<file path="src/rtl/fir_avg_out.sv">
// Output stage for the 4-tap averaging FIR: drops warm-up samples, divides the tap sum
// by 4 with round-half-up and saturation, and buffers averages in a show-ahead FIFO.
module fir_avg_out #(
   parameter int w     = 16,
   parameter int DEPTH = 4,
   parameter int WARM  = 4
) (
   input  logic                       clk,
   input  logic                       rst_n,
   input  logic [w+1:0]               s,
   input  logic                       s_valid,
   output logic [w-1:0]               m_data,
   output logic                       m_valid,
   input  logic                       m_ready,
   output logic [$clog2(DEPTH):0]     level,
   output logic                       overflow,
   input  logic                       clr_ovf
);

   localparam int AW  = $clog2(DEPTH);
   localparam int LW  = AW + 1;
   localparam int WCW = (WARM > 0) ? $clog2(WARM + 1) : 1;

   localparam logic [WCW-1:0] WARM_L   = WCW'(WARM);
   localparam logic [WCW-1:0] WARM_ONE = WCW'(1);
   localparam logic [LW-1:0]  LVL_ONE  = LW'(1);
   localparam logic [LW-1:0]  LVL_FULL = LW'(DEPTH);
   localparam logic [AW-1:0]  PTR_ONE  = AW'(1);

   // (sum + 2) >> 2 in w+3 bits; only sums beyond the legal FIR range saturate
   function automatic logic [w-1:0] round_sat(input logic [w+1:0] sum);
      logic [w+2:0] t;
      logic [w+2:0] q;
      t = {1'b0, sum} + (w+3)'(2);
      q = t >> 2;
      if (|q[w+2:w]) begin
         round_sat = {w{1'b1}};
      end else begin
         round_sat = q[w-1:0];
      end
   endfunction

   logic [w-1:0]   mem_r [DEPTH];
   logic [AW-1:0]  wr_ptr_r;
   logic [AW-1:0]  rd_ptr_r;
   logic [LW-1:0]  level_r;
   logic [WCW-1:0] warm_cnt_r;
   logic           overflow_r;

   logic           warm_done_s;
   logic           push_req_s;
   logic           full_s;
   logic           pop_s;
   logic           push_s;
   logic           drop_s;
   logic [w-1:0]   avg_s;

   assign warm_done_s = (warm_cnt_r == WARM_L);
   assign push_req_s  = s_valid && warm_done_s;
   assign full_s      = (level_r == LVL_FULL);
   assign m_valid     = (level_r != '0);
   assign pop_s       = m_valid && m_ready;
   // At full, a same-cycle pop frees the head slot, which is exactly where wr_ptr points
   assign push_s      = push_req_s && (!full_s || pop_s);
   assign drop_s      = push_req_s && full_s && !pop_s;
   assign avg_s       = round_sat(s);

   assign m_data   = mem_r[rd_ptr_r];
   assign level    = level_r;
   assign overflow = overflow_r;

   // Warm-up counter: counts discarded samples, then holds
   always_ff @(posedge clk or negedge rst_n) begin
      if (!rst_n) begin
         warm_cnt_r <= '0;
      end else if (s_valid && !warm_done_s) begin
         warm_cnt_r <= warm_cnt_r + WARM_ONE;
      end else begin
         warm_cnt_r <= warm_cnt_r;
      end
   end

   // FIFO storage and write pointer
   always_ff @(posedge clk or negedge rst_n) begin
      if (!rst_n) begin
         for (int i = 0; i < DEPTH; i++) begin
            mem_r[i] <= '0;
         end
         wr_ptr_r <= '0;
      end else if (push_s) begin
         mem_r[wr_ptr_r] <= avg_s;
         wr_ptr_r        <= wr_ptr_r + PTR_ONE;
      end else begin
         wr_ptr_r <= wr_ptr_r;
      end
   end

   // Read pointer advances on every pop
   always_ff @(posedge clk or negedge rst_n) begin
      if (!rst_n) begin
         rd_ptr_r <= '0;
      end else if (pop_s) begin
         rd_ptr_r <= rd_ptr_r + PTR_ONE;
      end else begin
         rd_ptr_r <= rd_ptr_r;
      end
   end

   // Occupancy: the single source of full/empty
   always_ff @(posedge clk or negedge rst_n) begin
      if (!rst_n) begin
         level_r <= '0;
      end else begin
         case ({push_s, pop_s})
            2'b10:   level_r <= level_r + LVL_ONE;
            2'b01:   level_r <= level_r - LVL_ONE;
            default: level_r <= level_r;
         endcase
      end
   end

   // Sticky overflow; a drop wins over a same-cycle clear
   always_ff @(posedge clk or negedge rst_n) begin
      if (!rst_n) begin
         overflow_r <= 1'b0;
      end else if (drop_s) begin
         overflow_r <= 1'b1;
      end else if (clr_ovf) begin
         overflow_r <= 1'b0;
      end else begin
         overflow_r <= overflow_r;
      end
   end

endmodule
</file>
<file path="config.mk">
export PLATFORM = asap7
export DESIGN_NAME = fir_avg_out
export DESIGN_NICKNAME = d
export VERILOG_FILES = /design/src/rtl/fir_avg_out.sv
export SDC_FILE = /design/constraint.sdc
export NUM_CORES = 1
export LEC_CHECK = 0
export ABC_AREA = 1
export BUFFER_PORTS_ARGS = -buffer_cell BUFx2_ASAP7_75t_R
export CAP_MARGIN = 15
export CORE_ASPECT_RATIO = 1.75
export CORE_UTILIZATION = 50
export CORNER = WC
export CTS_CLUSTER_SIZE = 40
export DETAILED_ROUTE_END_ITERATION = 10
export GPL_TIMING_DRIVEN = 0
export HOLD_SLACK_MARGIN = 2.0
export PLACE_DENSITY = 0.72
export SLEW_MARGIN = 20
export SYNTH_ARGS = -nofsm -noshare
export SYNTH_HDL_FRONTEND = slang
export SYNTH_SLANG_ARGS = --single-unit
</file>
<file path="constraint.sdc">
# times in ps, capacitances in fF
create_clock -name clk -period 990 [get_ports clk]
set_input_delay 198 -clock clk [delete_from_list [all_inputs] [get_ports clk]]
set_output_delay 198 -clock clk [all_outputs]
set_load 5 [all_outputs]
</file>
Word-level counts from Yosys, hierarchy flattened

Cells that the tools add are included.

$lt $le $gt $ge: 3
Bitwise gates (word level): 2
Eq/ne operators: 4
Add/sub/neg operators: 6
Muxes and demuxes: 10
Reductions and logical operators: 14

Operators by type and width:

| operator                                                                     | count |
|---|---|
| 64-bit bitwise mux                                                           | 1 |
| 16-bit two-way mux                                                           | 4 |
| 16-bit binary-select mux with 2-bit select                                   | 1 |
| 16-bit demux with 2-bit select                                               | 1 |
| 18-bit by 2-bit adder with 19-bit output, second input constant              | 1 |
| 1-bit logical AND                                                            | 7 |
| 3-bit by 1-bit adder with 3-bit output, second input constant                | 2 |
| 3-bit == test, second input constant                                         | 2 |
| 3-bit >= comparator, second input constant                                   | 2 |
| 2-bit inverter with 3-bit output                                             | 2 |
| 3-bit one-hot mux with 2 select lines                                        | 1 |
| 2-bit by 1-bit adder with 2-bit output, second input constant                | 2 |
| 2-bit nonzero test                                                           | 2 |
| 1-bit zero test                                                              | 3 |
| 3-bit by 1-bit less-than comparator with 1-bit output, second input constant | 1 |
| 3-bit nonzero test                                                           | 1 |
| 3-bit by 1-bit subtractor with 3-bit output, second input constant           | 1 |
| 2-bit by 1-bit == test with 1-bit output, second input constant              | 1 |
| 2-bit == test, second input constant                                         | 1 |
| 1-bit two-way mux                                                            | 2 |
| 1-bit logical OR                                                             | 1 |

Input bits: 23
Bits in registers: 75
Output and inout bits: 21
Logic and storage cells: 48

Logic depth before layout (Yosys ltp)

Gate-level depths: netlist of the first run.

Word-level depth: 6
Gate-level depth with buffers: 8
Depth with buffers taken out: 7

Least setup slack after synthesis of the first run

No wires, ideal clock.

Kind: register -> output
Start: register rd_ptr_r[0]
End: output m_data[10]
Stages on the path, launching flop included: 7
Path buffers: 2
Path slack: 467.3 ps
Data arrival time: 324.7 ps
Data required time: 792.0 ps
Path through: DFFASRHQNx1 -> BUFx2 -> INVx1 -> BUFx2 -> AO21x1 -> AO21x1 -> NAND2x1

Cells in the longest elaborated chain, start to end: 4

RTL lines:

| item                                                   | line | source |
|---|---|---|
| from (decl)                                            | 45   | `logic [AW-1:0] rd_ptr_r;` |
| from (signal assigned)                                 | 103  | `rd_ptr_r <= rd_ptr_r + PTR_ONE;` |
| from (signal assigned)                                 | 105  | `rd_ptr_r <= rd_ptr_r;` |
| 2-bit inverter with 3-bit output (implied by the code) | 68   | `assign m_data = mem_r[rd_ptr_r];` |
| 16-bit binary-select mux with 2-bit select             | 68   |  |
| 16-bit two-way mux (implied by the code) (2 in series) | 68   |  |
| to (decl)                                              | 12   | `output logic [w-1:0] m_data,` |

Every way passes these cells. The select of a mux whose other input is x is not followed.

Worst setup path in the final report of the first run

Start: register rd_ptr_r[0]
End: output m_data[9]

The elaborated chain is that of the path after synthesis.

==> results.sh, run 1 <==
export IMPL_dp_hpwl_um=1120
export IMPL_postLayoutCellArea_um2=81.7
export IMPL_max_cap_violations=0
export IMPL_switching_share_pct=43.3
export IMPL_worstReg2RegStart="warm_cnt_r[0]$_DFFE_PN0P_"
export IMPL_drive_gt1_share_pct=25.3
export IMPL_die_area_um2=192
export IMPL_wl_per_cell_um=1.84
export IMPL_grt_pass1_vias=4675
export IMPL_hold_end="overflow$_DFFE_PN0P_"
export IMPL_wl_m3_um=815
export IMPL_cts_tree="done"
export IMPL_endpoint_kind="primary output"
export IMPL_grt_max_degree=33
export IMPL_grt_total_usage_pct=9.19
export IMPL_relSlewSlack_pct=63.6
export IMPL_worstSkewPairLatency_ps=92
export IMPL_p_comb_share_pct=56.0
export IMPL_holdPathStages=1
export IMPL_syn_to_final_growth_pct=17.5
export IMPL_rsz0062_at_grt="no"
export IMPL_crit_chain="BUFx2 -> INVx1 -> BUFx2 -> AO21x1 -> AO21x1 -> NAND2x1 -> BUFx2"
export IMPL_crit_path_frequent_cell="BUFx2"
export IMPL_cp_start_kind="flip-flop"
export IMPL_setup_tns_final_ps=0
export IMPL_final_util_pct=59.9
export IMPL_final_cell_mix="75 x DFFASRHQNx1, 75 x TIEHIx1, 72 x AO21x1"
export IMPL_pwr_share_seq_pct=33.0
export IMPL_cts_setup_buffers=0
export IMPL_finalWeightedCongestion=0.568
export IMPL_vias=4584
export IMPL_status="complete, no violations"
export IMPL_synth_cell_types=30
export IMPL_n_antenna_cell=0
export IMPL_hold_viol_final=0
export IMPL_clock_skew_ps=6.51
export IMPL_cp_buffers_inverters=4
export IMPL_finalWirelength_um=1360
export IMPL_fin_nets=643
export IMPL_worst_path_max_fanout=10
export IMPL_ys_warn_count=1
export IMPL_dpl_cell_area_um2=79.8
export IMPL_path_delay_family="buffers and inverters"
export IMPL_gr_total_overflow=0
export IMPL_fmax_ghz=1.45
export IMPL_arrival_ps=489
export IMPL_post_route_period_util_pct=69.4
export IMPL_io_pins=44
export IMPL_post_cts_resized=0
export IMPL_start_util_pct=51.0
export IMPL_slew_violations=0
export IMPL_drc=0
export IMPL_root_buffer="BUFx4"
export IMPL_htree_levels=3
export IMPL_io_buffer_count=42
export IMPL_synth_seq_area_share_pct=40.9
export IMPL_clock_sinks=75
export IMPL_p_switching_uw=190
export IMPL_ir_drop_uv=1730
export IMPL_period_needed_ps=687
export IMPL_reg2reg_slack_ps=552
export IMPL_clkPwrFrac_pct=11.0
export IMPL_hold_buffers=0
export IMPL_r2r_cells=6
export IMPL_m2_length_um=433
export IMPL_crit_cells=7
export IMPL_max_stage_delay_ps=87
export IMPL_drt_initial_drc_count=84
export IMPL_dp_cells=723
export IMPL_top_layer_used="M5"
export IMPL_core_um2=136
export IMPL_crit_type="reg2out"
export IMPL_synth_seq_cells=75
export IMPL_syn_area_per_cell_um2=0.142
export IMPL_fp_row_count=57
export IMPL_reg2reg_to="mem_r[25]$_DFFE_PN0P_"
export IMPL_grt_pass1_wl_um=2260
export IMPL_cts_buffer_depth=2
export IMPL_synth_area_um2=69.5
export IMPL_cts_buffers=9
export IMPL_path_clk_slew_ps=34
export IMPL_worstMarginPinSlew_ps=117
export IMPL_hold_start="overflow$_DFFE_PN0P_"
export IMPL_ant_nets=0
export IMPL_die_w_um=10.9
export IMPL_wl_m4_um=78
export IMPL_hold_path_class="reg2reg"
export IMPL_die_h_um=17.6
export IMPL_drt_pre_antenna_iters=4
export IMPL_leakagePower_uw=0.695
export IMPL_final_instance_count_excl_fill=739
export IMPL_synthCells=491
export IMPL_slowest_stage="DFFASRHQNx1"
export IMPL_internal_power_uw=249
export IMPL_vias_per_cell=6.20
export IMPL_required_ps=792
export IMPL_setup_viol=0
export IMPL_p_per_area_nw_per_um2=5380
==> cell type report <==
type / count / area, µm²
buffer: 22 / 1.98
clock buffer: 13 / 1.62
clock inverter: 3 / 0.233
fill: 731 / 54.6
inverter: 54 / 2.54
multi-input combinational: 339 / 36.5
sequential: 75 / 28.4
tap: 114 / 3.32
tie: 75 / 3.28
timing repair buffer: 44 / 3.73
==> synth_stat cells, drive strengths merged <==
cell,number,area (µm²)
AND2,7,0.612
AND3,1,0.0875
AO21,72,6.30
AO31,2,0.467
AOI21,65,7.58
BUF,22,1.98
DFFASRHQN,75,28.4
INV,54,2.54
NAND2,55,5.28
NAND3,8,1.41
NOR2,33,3.30
NOR3,3,0.612
OA21,30,3.06
OA211,1,0.117
OAI21,47,5.48
OAI22,2,0.292
OR2,1,0.0875
OR3,1,0.0875
TIEHI,1,0.0437
XNOR2,1,0.160
XOR2,10,1.60
==> cell families (layout without fill, tap and decap cells) <==
family | count (synthesis) | after routing | share of synthesized area, %
and+or+nand+nor | 109 | 109 | 16.5
buffers and inverters | 76 | 136 | 6.50
AOI/OAI and AO/OA | 219 | 219 | 33.5
DFF | 75 | 75 | 40.9
xor gates and xnor gates | 11 | 11 | 2.54
other | 1 | 75 | 0.0629
==> stage by stage <==
stage                     total power, µW  worst slack, ps  hold slack [ps]
final                                 440              303             82.4
after global routing                  457              286             85.9
after CTS                             442              304             83.7
after detailed placement              395              410             84.1
after global placement                390              412             81.8
after floorplan                       349              467             78.1
==> sequential cells by signal (all words and copies together) (netlist names) <==
| register | flops |
|---|---|
| rd_ptr_r | 2 |
| wr_ptr_r | 2 |
| mem_r | 64 |
| warm_cnt_r | 3 |
| level | 3 |
| overflow | 1 |
==> routing by layer <==
| metal | vias up | global-route usage, % |
|---|---|---|
| M7 | - | 0 |
| M6 | 0 | 0 |
| M5 | 0 | 2.29 |
| M4 | 26 | 1.80 |
| M3 | 188 | 22.8 |
| M2 | 2553 | 17.2 |
| M1 | 1817 | - |
==> worst max path at each step <==
stage	start	to
detailed placement	rd_ptr_r[0]$_DFFE_PN0P_	m_data[9]
global placement	rd_ptr_r[0]$_DFFE_PN0P_	m_data[5]
global route	rd_ptr_r[0]$_DFFE_PN0P_	m_data[9]
floorplan	rd_ptr_r[0]$_DFFE_PN0P_	m_data[10]
finish	rd_ptr_r[0]$_DFFE_PN0P_	m_data[9]
CTS	rd_ptr_r[0]$_DFFE_PN0P_	m_data[9]
==> power by group through the flow <==
stage / logic [µW] / registers, µW / clock network, µW
CTS: 248 / 146 / 48.8
detailed placement: 247 / 148 / 0
floorplan: 205 / 144 / 0
global placement: 244 / 147 / 0
global route: 259 / 148 / 50.7
finish: 246 / 145 / 48.4
==> worst reg2reg max path: stages (launching register included) <==
cell         delay [ps]
DFFASRHQNx1         131
NAND2x2              46
NOR3x2               44
NAND2x2              53
NOR2x2               53
BUFx6f               53
AOI21x1              24
Power figures use the tool's default switching activity.
==> run 2: changes to the inputs <==
- ABC_AREA: 1 -> 0
- PLACE_DENSITY: 0.72 -> 0.73
- clock period: 990 -> 710 ps (I/O delays scaled with it)
==> run 2 against run 1 <==
Net effect:
- routed wire length fell by 8.4%
- clock skew is 0.59 ps lower
- highest routed layer unchanged
- clock power increased by 19%
- largest cell class is now sequential cells
- sequential power rose by 45%
- first-iteration DRC count down 11%
- total power increased by 26%
- global-route usage decreased by 0.072 points
- critical path type unchanged
- hold slack worse by 29 ps
- critical endpoint is now m_data[3]
==> results.sh, run 2 <==
export IMPL_status="complete, no violations"
export IMPL_drc=0
export IMPL_worstReg2RegStart="warm_cnt_r[0]$_DFFE_PN0P_"
export IMPL_yosys_most_used_dff="DFFASRHQNx1"
export IMPL_p_per_area_nw_per_um2=7550
export IMPL_slowest_stage="DFFASRHQNx1"
export IMPL_die_area_um2=174
export IMPL_synth_top_area_share_pct=46.1
export IMPL_ant_nets=0
export IMPL_cp_start_kind="flip-flop"
export IMPL_cts_buffers=9
export IMPL_required_ps=568
export IMPL_setup_viol=0
export IMPL_synth_cell_types=31
export IMPL_drive_gt1_share_pct=32.0
export IMPL_synth_area_um2=61.7
export IMPL_worstMarginPinSlew_ps=111
export IMPL_grt_pass1_wl_um=2020
export IMPL_synth_seq_area_share_pct=46.1
export IMPL_globalRoutem2Util_pct=17.0
export IMPL_final_cell_mix="75 x DFFASRHQNx1, 75 x TIEHIx1, 60 x NAND2x1"
export IMPL_max_stage_delay_ps=103
export IMPL_leakagePower_uw=0.668
export IMPL_crit_path_frequent_cell="BUFx2"
export IMPL_vias=4179
export IMPL_post_cts_resized=0
export IMPL_finalWirelength_um=1240
export IMPL_cts_tree="done"
export IMPL_top_usage_layer="M3"
export IMPL_period_needed_ps=632
export IMPL_setup_tns_final_ps=0
export IMPL_hold_viol_final=0
export IMPL_slew_violations=0
export IMPL_path_delay_family="buffers and inverters"
export IMPL_fin_nets=571
export IMPL_hold_path_class="in2reg"
export IMPL_arrival_ps=490
export IMPL_largest_reg_flops=64
export IMPL_post_route_period_util_pct=89.0
export IMPL_syn_area_per_cell_um2=0.147
export IMPL_crit_type="reg2out"
export IMPL_die_w_um=10.4
export IMPL_path_clk_slew_ps=36
export IMPL_grtUsagem3_pct=22.0
export IMPL_finalWeightedCongestion=0.558
export IMPL_grt_total_usage_pct=9.12
export IMPL_core_um2=122
export IMPL_cp_buffers_inverters=3
export IMPL_postLayoutCellArea_um2=73.3
export IMPL_ir_drop_uv=1600
export IMPL_rsz0062_at_grt="no"
export IMPL_vias_per_cell=6.32
export IMPL_worstSkewPairLatency_ps=92
export IMPL_max_cap_violations=0
export IMPL_gr_total_overflow=0
export IMPL_grt_pass1_vias=4168
export IMPL_relSlewSlack_pct=65.2
export IMPL_hold_buffers=0
export IMPL_io_buffer_count=41
export IMPL_dpl_cell_area_um2=71.8
export IMPL_top_register="mem_r"
export IMPL_cts_setup_buffers=0
export IMPL_fmax_ghz=1.58
export IMPL_hold_start="clr_ovf"
export IMPL_drt_initial_drc_count=75
export IMPL_worst_path_max_fanout=10
export IMPL_start_util_pct=50.6
export IMPL_fp_row_count=54
export IMPL_htree_levels=3
export IMPL_synth_seq_cells=75
export IMPL_grt_max_degree=33
export IMPL_drt_pre_antenna_iters=4
export IMPL_root_buffer="BUFx4"
export IMPL_ys_warn_count=1
export IMPL_wl_per_cell_um=1.88
export IMPL_yosysTopAreaCell="DFFASRHQNx1"
export IMPL_syn_to_final_growth_pct=18.7
export IMPL_io_pins=44
export IMPL_reg2reg_slack_ps=240
export IMPL_endpoint_kind="primary output"
export IMPL_synth_area_top_cells="DFFASRHQNx1 46%, NAND2x1 8.5%, OA21x2 7.3%"
export IMPL_dp_hpwl_um=970
export IMPL_synth_most_common_cell="DFFASRHQNx1"
export IMPL_fill_cells=712
export IMPL_clock_skew_ps=5.91
export IMPL_clock_sinks=75
export IMPL_cts_buffer_depth=2
export IMPL_ys_top_cells_by_count="75 x DFFASRHQNx1, 60 x NAND2x1, 44 x INVx1, 44 x OA21x2, 40 x AO21x1"
export IMPL_synthCells=420
export IMPL_grt_util_m4_pct=1.91
export IMPL_crit_chain="BUFx2 -> BUFx2 -> NOR2x1 -> AO21x1 -> AO21x1 -> BUFx2"
export IMPL_die_h_um=16.7
export IMPL_crit_start="rd_ptr_r[0]$_DFFE_PN0P_"
export IMPL_async_flop_share_pct=100
export IMPL_n_antenna_cell=0
[run 2: changes by cell type after synthesis, sizes merged, moves of 6 or more]
cell,delta
AND4,+11
AO21,-32
AOI21,-61
AOI22,+24
INV,-8
NAND3,-8
NOR2,-7
OA21,+14
OA211,+16
OAI21,-43
OR4,+6
XNOR2,+11
XOR2,-8
[run 2: logic make-up after synthesis]
family / count (synthesis) / share of synthesized area, %
compound gates: 135 / 23.8
xor+xnor: 14 / 3.64
buf+inv: 73 / 8.24
flops: 75 / 46.1
other cells: 1 / 0.0709
simple gates: 122 / 18.2
[run 2: path summary, 6_finish.rpt]
path / end / cells past startpoint
worst max-delay path: m_data[3] / 6
worst min-delay path: overflow$_DFFE_PN0P_ / 2
worst max register to register: mem_r[24]$_DFFE_PN0P_ / 8
worst min register to register: overflow$_DFFE_PN0P_ / 1
max in group asynchronous: mem_r[24]$_DFFE_PN0P_ / 2
min in group asynchronous: overflow$_DFFE_PN0P_ / 1
[run 2: layout make-up]
class / count / area (µm²) / share of cell area, %
Multi-Input combinational cell: 271 / 28.2 / 38.4
Clock buffer: 10 / 0.991 / 1.35
Sequential cell: 75 / 28.4 / 38.8
Timing Repair Buffer: 43 / 3.66 / 5.00
Inverter: 46 / 2.04 / 2.79
Buffer: 27 / 3.05 / 4.16
Tie cell: 75 / 3.28 / 4.48
Clock inverter: 6 / 0.496 / 0.677
Tap cell: 108 / 3.15 / 4.30
[run 2: metal layers]
layer	part of all wire [%]	wire length [µm]
M2	33	404
M3	59	739
M4	5.3	66
M5	2.7	34
M6	0	0
M7	0	0
[run 2: metrics by stage]
| stage | hold slack [ps] | worst slack (ps) | instances | power, µW | utilization [%] |
|---|---|---|---|---|---|
| after floorplan | 78.8 | 231 | 494 | 442 | - |
| after global placement | 81.7 | 183 | 643 | 493 | 58.3 |
| after detailed placement | 82.6 | 177 | 645 | 498 | 58.8 |
| after CTS | 50.6 | 78.0 | 661 | 555 | 60.0 |
| after global routing | 46.8 | 61.5 | 661 | 573 | 60.0 |
| final | 53.3 | 78.0 | 661 | 553 | 60.0 |
[run 2: power breakdown]
| part | switching [µW] | internal [µW] |
|---|---|---|
| Clock | 35.6 | 22.2 |
| Combinational | 145 | 140 |
| Sequential | 37.5 | 172 |
==> run 3: changes to the inputs <==
- ABC_CLOCK_PERIOD_IN_PS: default -> 710
- REMOVE_ABC_BUFFERS: default -> 1
==> run 3 against run 2 <==
Net effect:
- clock-buffer cell count is 4 higher
- combinational power about the same
- cell area down 1.5%
- first-iteration DRC count is 8.0% lower
- worst setup slack lost 42 ps
- flip-flop and latch count stayed put
- register-to-register slack got worse by 100 ps
- hold slack better by 0.45 ps
- sequential share of layout area increased by 0.60 points
- non-clock buffer count down 14
- sequential power about the same
- largest power group unchanged
==> results.sh, run 3 (synthesized netlist as in run 2, its figures left out) <==
export IMPL_io_buffer_count=42
export IMPL_cts_tree="done"
export IMPL_clock_sinks=75
export IMPL_max_cap_violations=0
export IMPL_p_per_area_nw_per_um2=7850
export IMPL_die_h_um=16.7
export IMPL_drc=0
export IMPL_finalWirelength_um=1170
export IMPL_slew_violations=0
export IMPL_finalWeightedCongestion=0.543
export IMPL_drt_pre_antenna_iters=4
export IMPL_hold_path_class="in2async"
export IMPL_dp_cells=629
export IMPL_n_antenna_cell=0
export IMPL_regArea_um2=28.4
export IMPL_ir_drop_uv=1930
export IMPL_cts_buffer_depth=2
export IMPL_clock_skew_ps=5.93
export IMPL_grt_pass1_wl_um=1910
export IMPL_worst_slack_ps=36.3
export IMPL_setup_tns_final_ps=0
export IMPL_start_util_pct=50.6
export IMPL_gr_total_overflow=0
export IMPL_hold_viol_final=0
export IMPL_drive_gt1_share_pct=30.4
export IMPL_worstSkewPairLatency_ps=91
export IMPL_final_util_pct=59.1
export IMPL_grt_pass1_vias=3954
export IMPL_status="complete, no violations"
export IMPL_crit_type="reg2out"
export IMPL_top_register="mem_r"
export IMPL_drt_initial_drc_count=69
export IMPL_grt_max_degree=32
export IMPL_worst_path_max_fanout=8
export IMPL_required_ps=568
export IMPL_worstReg2RegStart="warm_cnt_r[0]$_DFFE_PN0P_"
export IMPL_reg2reg_slack_ps=136
export IMPL_largest_reg_flops=64
export IMPL_io_pins=44
export IMPL_grt_total_usage_pct=8.48
export IMPL_fp_row_count=54
export IMPL_cts_buffers=9
export IMPL_die_area_um2=174
export IMPL_multiInputGateArea_um2=28.2
export IMPL_r2r_cells=5
export IMPL_fill_cells=638
export IMPL_die_w_um=10.4
export IMPL_dp_hpwl_um=828
export IMPL_setup_viol=0
export IMPL_cp_start_kind="flip-flop"
export IMPL_arrival_ps=532
export IMPL_period_needed_ps=674
export IMPL_postLayoutCellArea_um2=72.2
export IMPL_post_route_period_util_pct=94.9
export IMPL_relSlewSlack_pct=27.4
export IMPL_core_um2=122
export IMPL_final_instance_count_excl_fill=647
export IMPL_syn_to_final_growth_pct=16.9
export IMPL_dpl_cell_area_um2=70.0
export IMPL_reg2reg_to="mem_r[61]$_DFFE_PN0P_"
export IMPL_vias=4256
export IMPL_wl_per_cell_um=1.81
export IMPL_worstMarginPinSlew_ps=232
export IMPL_path_clk_slew_ps=37
export IMPL_fin_nets=557
export IMPL_htree_levels=3
export IMPL_root_buffer="BUFx4"
export IMPL_fmax_ghz=1.48
export IMPL_rsz0062_at_grt="no"
export IMPL_vias_per_cell=6.58
export IMPL_endpoint_kind="primary output"
export IMPL_final_cell_mix="75 x DFFASRHQNx1, 75 x TIEHIx1, 60 x NAND2x1"
export IMPL_place_ws_ps=39.2
export IMPL_hold_buffers=0
export IMPL_ant_nets=0
export IMPL_leakagePower_uw=0.627
==> run 3: changes by cell type in the layout (fill, tap and decap cells not counted) <==
cell and delta:
BUFx12f -4, INVx4 +1, INVx2 +1, BUFx3 -4, BUFx6f +1, INVx1 -1, INVx6 -1, BUFx4f +3
INVx3 -4, BUFx8 +4, BUFx2 -11, BUFx10 +1
==> run 3: metal layers <==
layer / wire, µm / part of all wire, % / GRT usage [%]
M2: 386 / 33 / 17.7
M3: 623 / 53 / 18.2
M4: 131 / 11 / 2.79
M5: 30 / 2.6 / 2.69
M6: 0 / 0 / 0
M7: 0 / 0 / 0
==> run 3: area by class of cell <==
| class | count | area share [%] |
|---|---|---|
| clock buffer | 14 | 2.53 |
| multi-input combinational | 271 | 39.0 |
| timing repair buffer | 56 | 7.03 |
| clock inverter | 2 | 0.242 |
| tie | 75 | 4.55 |
| sequential | 75 | 39.4 |
| inverter | 46 | 2.85 |
| tap | 108 | 4.36 |
==> run 3: stage by stage <==
step                hold WS, ps  total power (µW)
finish                     53.8               567
global route               49.7               586
CTS                        54.1               568
detailed placement         83.3               497
global placement           82.8               488
floorplan                  78.8               437
==> run 3: power breakdown <==
part           internal, µW  switching (µW)
sequential              173            39.6
clock                  38.3            32.9
combinational           143             140
total                   354             213
==> run 3: how the worst max path moves through the flow <==
stage	from	endpoint	slack [ps]
finish	rd_ptr_r[0]$_DFFE_PN0P_	m_data[10]	36
detailed placement	rd_ptr_r[1]$_DFFE_PN0P_	m_data[9]	39
floorplan	rd_ptr_r[0]$_DFFE_PN0P_	m_data[0]	-14
global placement	rd_ptr_r[0]$_DFFE_PN0P_	m_data[9]	-115
global route	rd_ptr_r[0]$_DFFE_PN0P_	m_data[10]	17
CTS	rd_ptr_r[0]$_DFFE_PN0P_	m_data[10]	19
==> run 3: timing repair <==
item	CTS	global route
setup buffers	1	1
pin swaps	0	0
gates resized for setup	1	0
setup endpoints to repair	16	1
==> run 3: worst max-delay path, cell delays in order (launching register included) <==
cell and delay [ps]:
DFFASRHQNx1 107, BUFx3 47, BUFx6f 34, BUFx4f 36, BUFx6f 35, BUFx6f 33
NAND2x1 14, OA211x2 54, AO21x1 35, BUFx2 42
